## src/rtl/load_store_unit.sv

```systemverilog
// Load/store sequencer between the execute stage and a 64-bit word-addressed data memory.
// Sub-dword stores are read-modify-write; loads return a sign- or zero-extended lane.
module load_store_unit #(
    parameter int ADDR_W    = 64,
    parameter int MEM_WORDS = 256
) (
    input  logic              clk,
    input  logic              rst_n,
    input  logic              req_valid,
    output logic              req_ready,
    input  logic              req_we,
    input  logic [1:0]        req_size,
    input  logic              req_unsigned,
    input  logic [ADDR_W-1:0] req_addr,
    input  logic [63:0]       req_wdata,
    output logic              resp_valid,
    output logic [63:0]       resp_rdata,
    output logic              resp_err,
    output logic              mem_read,
    output logic              mem_write,
    output logic [ADDR_W-1:0] mem_addr,
    output logic [63:0]       mem_wdata,
    input  logic [63:0]       mem_rdata
);

    typedef enum logic [1:0] {IDLE, RD, WR, RSP} state_t;

    localparam logic [ADDR_W-4:0] WORD_LIMIT = (ADDR_W-3)'(MEM_WORDS);

    state_t            state;
    logic              we_q;
    logic [1:0]        size_q;
    logic              unsigned_q;
    logic [ADDR_W-1:0] addr_q;
    logic [63:0]       wdata_q;
    logic [63:0]       word_q;
    logic              misaligned;
    logic              out_of_range;

    function automatic logic [63:0] lane_mask(input logic [1:0] size);
        case (size)
            2'b00:   lane_mask = 64'h0000_0000_0000_00FF;
            2'b01:   lane_mask = 64'h0000_0000_0000_FFFF;
            2'b10:   lane_mask = 64'h0000_0000_FFFF_FFFF;
            default: lane_mask = 64'hFFFF_FFFF_FFFF_FFFF;
        endcase
    endfunction

    // Aligned accesses make the byte offset equal to the lane position for every size.
    function automatic logic [63:0] merge_lane(input logic [63:0] word, input logic [63:0] data,
                                               input logic [1:0] size, input logic [2:0] off);
        logic [5:0] sh;
        sh = {off, 3'b000};
        merge_lane = (word & ~(lane_mask(size) << sh)) | ((data & lane_mask(size)) << sh);
    endfunction

    function automatic logic [63:0] extract_lane(input logic [63:0] word, input logic [1:0] size,
                                                 input logic uns, input logic [2:0] off);
        logic [5:0]  sh;
        logic [63:0] raw;
        logic        sign;
        sh  = {off, 3'b000};
        raw = (word >> sh) & lane_mask(size);
        case (size)
            2'b00:   sign = raw[7];
            2'b01:   sign = raw[15];
            2'b10:   sign = raw[31];
            default: sign = 1'b0;
        endcase
        extract_lane = (uns || !sign) ? raw : (raw | ~lane_mask(size));
    endfunction

    always_comb begin
        misaligned = 1'b0;
        case (req_size)
            2'b01:   misaligned = req_addr[0];
            2'b10:   misaligned = |req_addr[1:0];
            2'b11:   misaligned = |req_addr[2:0];
            default: misaligned = 1'b0;
        endcase
    end

    // Full-width word index compare so high address bits can never alias into range.
    assign out_of_range = (req_addr[ADDR_W-1:3] >= WORD_LIMIT);
    assign req_ready    = (state == IDLE);
    assign resp_rdata   = (state == RSP && !we_q && !resp_err)
                        ? extract_lane(word_q, size_q, unsigned_q, addr_q[2:0]) : 64'h0;

    always_ff @(posedge clk or negedge rst_n) begin
        if (!rst_n) begin
            state      <= IDLE;
            we_q       <= 1'b0;
            size_q     <= 2'b00;
            unsigned_q <= 1'b0;
            addr_q     <= '0;
            wdata_q    <= 64'h0;
            word_q     <= 64'h0;
            resp_valid <= 1'b0;
            resp_err   <= 1'b0;
            mem_read   <= 1'b0;
            mem_write  <= 1'b0;
            mem_addr   <= '0;
            mem_wdata  <= 64'h0;
        end else begin
            resp_valid <= 1'b0;
            resp_err   <= 1'b0;
            mem_read   <= 1'b0;
            mem_write  <= 1'b0;
            mem_addr   <= '0;
            mem_wdata  <= 64'h0;
            case (state)
                IDLE: begin
                    if (req_valid) begin
                        we_q       <= req_we;
                        size_q     <= req_size;
                        unsigned_q <= req_unsigned;
                        addr_q     <= req_addr;
                        wdata_q    <= req_wdata;
                        if (misaligned || out_of_range) begin
                            state      <= RSP;
                            resp_valid <= 1'b1;
                            resp_err   <= 1'b1;
                        end else if (req_we && req_size == 2'b11) begin
                            state     <= WR;
                            mem_write <= 1'b1;
                            mem_addr  <= {req_addr[ADDR_W-1:3], 3'b000};
                            mem_wdata <= req_wdata;
                        end else begin
                            state    <= RD;
                            mem_read <= 1'b1;
                            mem_addr <= {req_addr[ADDR_W-1:3], 3'b000};
                        end
                    end
                end
                RD: begin
                    word_q <= mem_rdata;
                    if (we_q) begin
                        state     <= WR;
                        mem_write <= 1'b1;
                        mem_addr  <= {addr_q[ADDR_W-1:3], 3'b000};
                        mem_wdata <= merge_lane(mem_rdata, wdata_q, size_q, addr_q[2:0]);
                    end else begin
                        state      <= RSP;
                        resp_valid <= 1'b1;
                    end
                end
                WR: begin
                    state      <= RSP;
                    resp_valid <= 1'b1;
                end
                default: state <= IDLE;
            endcase
        end
    end

endmodule

```

## config.mk

```make
export PLATFORM = ihp-sg13g2
export DESIGN_NAME = load_store_unit
export DESIGN_NICKNAME = d
export VERILOG_FILES = /design/src/rtl/load_store_unit.sv
export SDC_FILE = /design/constraint.sdc
export NUM_CORES = 1
export LEC_CHECK = 0
export BUFFER_PORTS_ARGS = -buffer_cell sg13g2_buf_2
export CORE_MARGIN = 25
export CORE_UTILIZATION = 30
export DETAILED_ROUTE_END_ITERATION = 6
export PLACE_DENSITY = 0.58
export REMOVE_ABC_BUFFERS = 1
export SYNTH_ARGS = -nofsm -noshare
export SYNTH_HDL_FRONTEND = slang
export SYNTH_SLANG_ARGS = --single-unit
```

## constraint.sdc

```tcl
create_clock -name clk -period 1.6 [get_ports clk]
set_input_delay 0.16 -clock clk [delete_from_list [all_inputs] [get_ports clk]]
set_output_delay 0.16 -clock clk [all_outputs]
set_load 0.02 [all_outputs]
```

==> results of run 1 <==
[kinds of logic (layout without fill, tap and decap cells)]
family                 Yosys count  count (layout)  share of synthesized area, %
AO/OA/AOI/OAI                  364             364                          12.2
multiplexers                   273             273                          17.1
other                            1               3                        0.0223
flip-flops                     327             327                          49.1
AND/OR/NAND/NOR                471             471                          13.2
buffers and inverters          265             934                          8.36
[cells in the mapped netlist, drive strengths merged (26+ instances only)]
cell / count
a21o: 26
a21oi: 33
a221oi: 83
a22oi: 63
and2: 66
buf: 228
dfrbpq: 327
inv: 37
mux2: 242
mux4: 31
nand2: 139
nand2b: 26
nand3: 28
nand4: 46
nor2: 29
nor2b: 56
o21ai: 159
[final cells by class]
cell class              count  area (µm²)
fillers                  6640       65800
flip-flops and latches    327       16000
multi-input cells        1108       14000
repair buffers            839        8330
clock buffers              57        2590
inverters                  37         207
tie cells                   3        21.8
clock inverters             1        5.44
[state kept, by name, summed over array words and instances (netlist names)]
signal / count
addr_q: 64
mem_wdata: 64
wdata_q: 64
word_q: 64
mem_addr: 61
size_q: 2
state: 2
mem_read: 1
mem_write: 1
resp_err: 1
resp_valid: 1
unsigned_q: 1
we_q: 1
[layer usage]
metal | global-route usage (%) | vias up
Metal1 | - | 7726
Metal5 | 0.0308 | -
Metal3 | 17.6 | 560
Metal4 | 0.252 | 18
Metal2 | 20.5 | 7823
[what timing repair did]
action | CTS | global route
pin swaps | 37 | 26
setup buffers | 38 | 32
setup endpoints to repair | 69 | 95
resized for setup | 106 | 35
hold buffers | 1 | 0
endpoints found under the hold margin | 1 | 0
[metrics by stage]
| step | area, µm² | util [%] | hold slack (ns) | TNS, ns | power (mW) |
|---|---|---|---|---|---|
| CTS | 40900 | 38.2 | 0.00135 | -16.49 | 41.6 |
| floorplan | 30100 | - | 0.255 | -571.59 | 26.0 |
| global placement | 37200 | 34.8 | 0.259 | -4.75 | 32.2 |
| detailed placement | 37200 | 34.8 | 0.262 | -8.10 | 32.4 |
| global route | 41100 | 38.5 | 0.00910 | -25.92 | 43.9 |
| finish | 41100 | 38.5 | 0.0445 | -17.19 | 42.3 |
[tightest hold or removal path: cells and delay by family]
| family | cells | cell delay, ns |
|---|---|---|
| AO/OA/AOI/OAI | 1 | 0.04 |
| buffers and inverters | 1 | 0.06 |
| AND/OR/NAND/NOR | 1 | 0.03 |
[power breakdown]
group | switching (mW) | internal, mW | total (mW)
Clock | 2.65 | 5.18 | 7.83
Sequential | 1.71 | 15.4 | 17.1
Combinational | 8.91 | 8.48 | 17.4
[how the worst min path moves through the flow]
stage / to / slack (ns) / cells after the start
3_5_place_dp: mem_addr[55] / 0.26 / 1
6_report: we_q / 0.04 / 3
5_1_grt: addr_q[8] / 0.009 / 3
4_1_cts: mem_wdata[46] / 0.001 / 3
3_3_place_gp: mem_addr[37] / 0.26 / 1
2_1_floorplan: mem_addr[11] / 0.25 / 1
==> results.txt, run 1 <==
Final GP Congestion: 0.605
Top cell type by total area after synthesis: dfrbpq_1
Wire length per cell: 45.9 µm
Metal3 wire length: 55500 µm
Slowest cell delay on critical path: 0.22 ns
Total die area: 0.144 mm²
Yosys reg bits: 327
Endpoints failing hold: 0
H-tree levels: 3
Leak: 4410 nW
Min setup slack post-route: -0.357 ns
Initial antenna violation count: 0
CTS tree: done
CP top delay family: buffers and inverters
Hpwl dp: 89500 µm
CP Depth: 12
Vias: 16127
First-pass GRT wire length: 149000 µm
Site Rows: 86
CTS Buf Count: 50
Final period util: 122%
Worst Path Required: 1.44 ns
I/O Buffers: 392
GRT overflow: 0
Critical path endpoint: resp_rdata[14]
End of the worst register-to-register path: mem_wdata[42]
Largest net degree at the start of global routing: 9
DR pass1 iterations: 5
Fin cells: 2372
Yosys cell types: 35
R2r setup slk: -0.04 ns
Prevailing post-synth register cell: dfrbpq_1
# setup viols final: 69
Post-route ant nets: 0
Crit path kind: reg -> out
Tapcells: 0
FF-to-FF Start: addr_q[0]
Core ar.: 0.107 mm²
Failing checks: setup timing
Peak VDD IR: 26500 µV
Die H: 380 µm
First DRT Iteration DRCs: 1225
Critical Path, Cell by Cell: buf_2, buf_8, mux2_1, a22oi_1, buf_1, a21oi_1, o21ai_1, buf_2, buf_8, buf_8, a21oi_1, buf_2
Placed Cells: 2267
Bufs on Longest Clock Path: 3
Routed WL: 109000 µm
Commonest non-fill, non-tap cell in the layout: buf_2
Worst Path Arrival: 1.80 ns
Root buffer cell: buf_16
Diode count: 0
Synth top area cells: dfrbpq_1 (49%), mux2_1 (13%), o21ai_1 (4.4%)
Max-slew violations: 0
GRT Total Usage: 9.53%
Slowest CP cell: dfrbpq_2
RSZ-0062 raised after global routing: yes
Layout Area Growth over Synthesis: 26.2%
WL Metal2: 49800 µm
Nature of the critical path endpoint: primary output
Clk slew on worst S/H paths: 0.03 ns
Die width: 380 µm
Skew final: 0.00737 ns
Max-cap violation count: 0
Syn_area_per_cell: 19.2 µm²
Worst-margin pin slew: 0.338 ns
Clk sinks: 327
Later-pin clock latency in the skew report: 0.29 ns
R2R cell count: 14
Hold_sp: req_we
Synthesized cell area: 0.0326 mm²
Max Freq: 511 MHz
Most frequent cells in the layout: buf_2 (462), dfrbpq_1 (320), buf_1 (280)
DR WL Metal4: 3560 µm
Startpoint Class: flip-flop
Place WS: -0.227 ns
Initial core utilization: 30.5%
# DRC: 0
Min cycle time layout: 1.96 ns
Crit path launch: addr_q[0]
Peak fanout along the critical path: 8
Post-synth top area share: 49.1%
Post-synthesis sequential area ratio: 49.1%
Hold Crit Class: in -> reg
Highest routed layer: Metal5
Layout Nets: 2565
Ports: 396
Avg Vias per Cell: 6.80
PwrDens: 1030 mW/mm²
Max transition margin: 86.5%
Outcome: finished with violations
Vias in the first global route: 17003
Syn Inst Count: 1701
Pins over their fanout limit: 0
CP bufs+invs: 7
Ys Warns: 1
Ratio of cells with drive above 1 in the final layout: 28.0%
Note: power is estimated with default switching activity, not from simulation.
==> inputs of run 2 (changes only) <==
clock period = 2.25 ns   (was 1.6 ns; I/O delays follow)
==> results.txt, run 2 (synthesis results as in run 1) <==
Startpoint Class: flip-flop
GRT Total Usage: 9.35%
Vias in the first global route: 16171
First-pass GRT wire length: 146000 µm
Final core utilization: 36.2%
DP Area: 0.0359 mm²
Max-slew violations: 0
Max Freq: 467 MHz
Peak fanout along the critical path: 8
Ratio of cells with drive above 1 in the final layout: 23.6%
Initial antenna violation count: 0
Max-cap violation count: 0
Total die area: 0.144 mm²
Clk sinks: 327
Hold Crit Class: in -> reg
Core ar.: 0.107 mm²
Die width: 380 µm
Min setup slack post-route: 0.107 ns
FF-to-FF Start: addr_q[2]
Vias: 15621
Setup TNS: 0 ns
Ports: 396
Later-pin clock latency in the skew report: 0.29 ns
Largest net degree at the start of global routing: 9
Wire length per cell: 48.1 µm
Endpoints failing hold: 0
Most frequent cells in the layout: buf_2 (429), dfrbpq_1 (325), buf_1 (257)
Final GP Congestion: 0.608
Post-layout power: 28.2 mW
DR pass1 iterations: 5
Leak: 4500 nW
Outcome: finished clean
# DRC: 0
Root buffer cell: buf_16
Initial core utilization: 30.5%
Clk slew on worst S/H paths: 0.03 ns
Peak VDD IR: 15200 µV
Place WS: 0.147 ns
Final period util: 95.2%
Tapcells: 0
# setup viols final: 0
Bufs on Longest Clock Path: 3
Pins over their fanout limit: 0
Layout Nets: 2426
Final Cell Area: 0.0387 mm²
First DRT Iteration DRCs: 1020
Commonest non-fill, non-tap cell in the layout: buf_2
Site Rows: 86
PwrDens: 730 mW/mm²
Max transition margin: 73.5%
Worst Path Arrival: 1.92 ns
Skew final: 0.00649 ns
Crit path launch: addr_q[2]
Routed WL: 107000 µm
Hold_sp: req_wdata[12]
Avg Vias per Cell: 7.00
Nature of the critical path endpoint: primary output
Worst Path Required: 2.03 ns
Min cycle time layout: 2.14 ns
Layout Area Growth over Synthesis: 18.7%
CTS Buf Count: 50
Post-route ant nets: 0
Crit path kind: reg -> out
Die H: 380 µm
Worst-margin pin slew: 0.664 ns
I/O Buffers: 392
Diode count: 0
GRT overflow: 0
CTS tree: done
Hpwl dp: 88800 µm
H-tree levels: 3
-- run 2: stage by stage --
stage,hold WS [ns],std cells
floorplan,0.255,1475
global placement,0.259,2163
finish,0.118,2233
global route,0.0701,2233
detailed placement,0.260,2163
CTS,0.0701,2224
-- run 2: worst max-delay path, cell delays in order, from the launching register on --
cell and delay (ns):
dfrbpq_1 0.24, nor2b_2 0.19, a22oi_1 0.08, a221oi_1 0.22
a22oi_1 0.14, buf_8 0.12, buf_1 0.13, buf_2 0.15
a221oi_1 0.19, buf_2 0.16
-- run 2: per-layer routing --
| layer | vias to the layer above | GRT usage [%] | wire [µm] |
|---|---|---|---|
| Metal3 | 568 | 17.3 | 55100 |
| Metal1 | 7447 | - | - |
| Metal2 | 7580 | 20.2 | 48800 |
| Metal4 | 26 | 0.0849 | 3360 |
| Metal5 | - | 0.0640 | 312 |
-- run 2: final timing paths --
| path | end | depth (start not counted) | slack [ns] |
|---|---|---|---|
| worst max-delay path | resp_rdata[37] | 9 | 0.11 |
| worst min-delay path | wdata_q[12] | 3 | 0.12 |
| worst max register to register | mem_wdata[35] | 10 | 0.35 |
| worst min register to register | mem_addr[25] | 1 | 0.27 |
| max in group asynchronous | word_q[33] | 4 | 1.23 |
| min in group asynchronous | mem_addr[46] | 2 | 0.34 |
-- run 2: layout make-up --
| type | count | area [µm²] |
|---|---|---|
| clock buffer | 57 | 2590 |
| clock inverter | 1 | 5.44 |
| fill | 6804 | 68200 |
| inverter | 37 | 205 |
| multi-input combinational | 1108 | 13900 |
| sequential | 327 | 16000 |
| tie | 3 | 21.8 |
| timing repair buffer | 700 | 6000 |
-- run 2: power breakdown --
group / switching (mW) / total (mW) / internal (mW)
Sequential: 1.22 / 12.1 / 10.9
Combinational: 5.90 / 10.5 / 4.64
Clock: 1.87 / 5.56 / 3.68
-- run 2: timing repair --
item                                   CTS  global route
setup endpoints to repair               45            48
endpoints found under the hold margin    0             0
gates resized for setup                 10            23
setup buffers                            3             9
pin swaps                                4             9
hold buffers                             0             0
==> inputs of run 3 (changes only) <==
clock period = 2.7 ns   (was 2.25 ns; I/O delays follow)
==> results.txt, run 3 (synthesis results as in run 1) <==
Clk sinks: 327
Final core utilization: 35.8%
Vias: 15577
H-tree levels: 3
CP Depth: 10
Final hold slack: 0.165 ns
Later-pin clock latency in the skew report: 0.29 ns
WL Metal2: 47600 µm
Final period util: 94.7%
Clk slew on worst S/H paths: 0.03 ns
Root buffer cell: buf_16
# DRC: 0
Ratio of cells with drive above 1 in the final layout: 21.9%
CTS tree: done
Commonest non-fill, non-tap cell in the layout: buf_2
Max-cap violation count: 0
PwrDens: 608 mW/mm²
Pins over their fanout limit: 0
Outcome: finished clean
Hpwl dp: 87700 µm
GRT overflow: 0
Placed Cells: 2134
Fin cells: 2198
Fill count: 6777
Die width: 380 µm
Layout Area Growth over Synthesis: 17.4%
Final GP Congestion: 0.603
Hold Crit Class: in -> reg
GRT Total Usage: 9.28%
CP bufs+invs: 5
Total die area: 0.144 mm²
RSZ-0062 raised after global routing: no
Startpoint Class: flip-flop
Routed WL: 106000 µm
Avg Vias per Cell: 7.09
Most frequent cells in the layout: buf_2 (403), dfrbpq_1 (327), buf_1 (260)
Leak: 4530 nW
Setup TNS: 0 ns
Max Freq: 391 MHz
End of the worst register-to-register path: mem_wdata[49]
Largest net degree at the start of global routing: 9
Die H: 380 µm
R2r setup slk: 0.48 ns
Worst Path Required: 2.43 ns
Ports: 396
Layout Nets: 2391
Skew final: 0.00942 ns
Bufs on Longest Clock Path: 3
First-pass GRT wire length: 145000 µm
Crit path kind: reg -> out
Site Rows: 86
Initial core utilization: 30.5%
R2R cell count: 10
# setup viols final: 0
Peak VDD IR: 12100 µV
Diode count: 0
Metal3 wire length: 53500 µm
Min cycle time layout: 2.56 ns
Post-route ant nets: 0
Worst Path Arrival: 2.29 ns
Critical Path, Cell by Cell: buf_1, buf_1, buf_1, buf_1, mux2_1, mux2_1, nand2_1, nor2b_1, a221oi_1, buf_2
CP dominant cell by count: buf_1
Peak fanout along the critical path: 8
DR pass1 iterations: 5
Slowest CP cell: buf_1
First DRT Iteration DRCs: 1132
Max transition margin: 73.8%
Nature of the critical path endpoint: primary output
Crit path launch: addr_q[0]
Slowest cell delay on critical path: 0.29 ns
Core ar.: 0.107 mm²
Wire length per cell: 48.2 µm
Vias in the first global route: 16213
Worst-margin pin slew: 0.658 ns
Max-slew violations: 0
Critical path endpoint: resp_rdata[38]
Initial antenna violation count: 0
Post-cts gate resize count: 0
I/O Buffers: 392
Endpoints failing hold: 0
FF-to-FF Start: addr_q[0]
Tapcells: 0
DR WL Metal4: 4260 µm
CTS Buf Count: 50
CP top delay family: buffers and inverters
==> run 3: changes by cell type in the layout (fill, tap and decap cells not counted), moves of 2 or more <==
cell and change:
buf_1 +3, buf_2 -26, dfrbpq_1 +2, dfrbpq_2 -2, buf_4 -9, buf_8 -3
==> run 3: worst min-delay path by stage <==
stage	from	to	slack (ns)	depth (start not counted)
floorplan	addr_q[11]	mem_addr[11]	0.25	1
global placement	addr_q[58]	mem_addr[58]	0.26	1
detailed placement	addr_q[24]	mem_addr[24]	0.26	1
CTS	req_wdata[56]	mem_wdata[56]	0.11	3
global route	req_wdata[52]	mem_wdata[52]	0.11	3
finish	req_wdata[56]	mem_wdata[56]	0.16	3
==> run 3: timing repair <==
| action | 4_1_cts | 5_1_grt |
|---|---|---|
| setup buffers | 0 | 6 |
| endpoints found under the setup margin | 1 | 15 |
| hold buffers | 0 | 0 |
| pin swaps | 1 | 2 |
==> run 3: layer usage <==
layer,vias up,track usage (%),share of wire [%]
Metal1,7376,-,-
Metal2,7510,20.3,45
Metal3,650,16.8,51
Metal4,41,0.214,4.0
Metal5,-,0.0948,0.48
==> run 3: worst reg2reg max path, stage by stage, from the launching register on <==
cell	delay (ns)
dfrbpq_1	0.28
buf_1	0.19
buf_1	0.18
buf_1	0.21
buf_1	0.25
buf_1	0.26
mux2_1	0.22
a22oi_1	0.10
nand2_1	0.09
a221oi_1	0.19
o21ai_1	0.12
==> run 3: where the power goes <==
| group | internal, mW | switching [mW] |
|---|---|---|
| logic | 3.72 | 4.80 |
| clock network | 3.07 | 1.57 |
| registers | 9.09 | 1.01 |
| total | 15.9 | 7.38 |
==> run 3: layout make-up <==
class	instances	area (µm²)	area share [%]
clock inverters	1	5.44	0.0142
clock buffers	57	2590	6.76
multi-input cells	1108	13800	36.2
repair buffers	665	5580	14.6
inverters	37	203	0.531
flip-flops and latches	327	16000	41.9
tie cells	3	21.8	0.0569
==> run 3: through the flow <==
stage               worst slack, ns  power (mW)  instance area, µm²
floorplan                     -2.12        15.9               30100
global placement              0.478        18.3               35600
detailed placement            0.361        18.5               35600
CTS                          0.0426        23.1               38200
global route                 0.0158        24.2               38300
finish                        0.143        23.3               38300
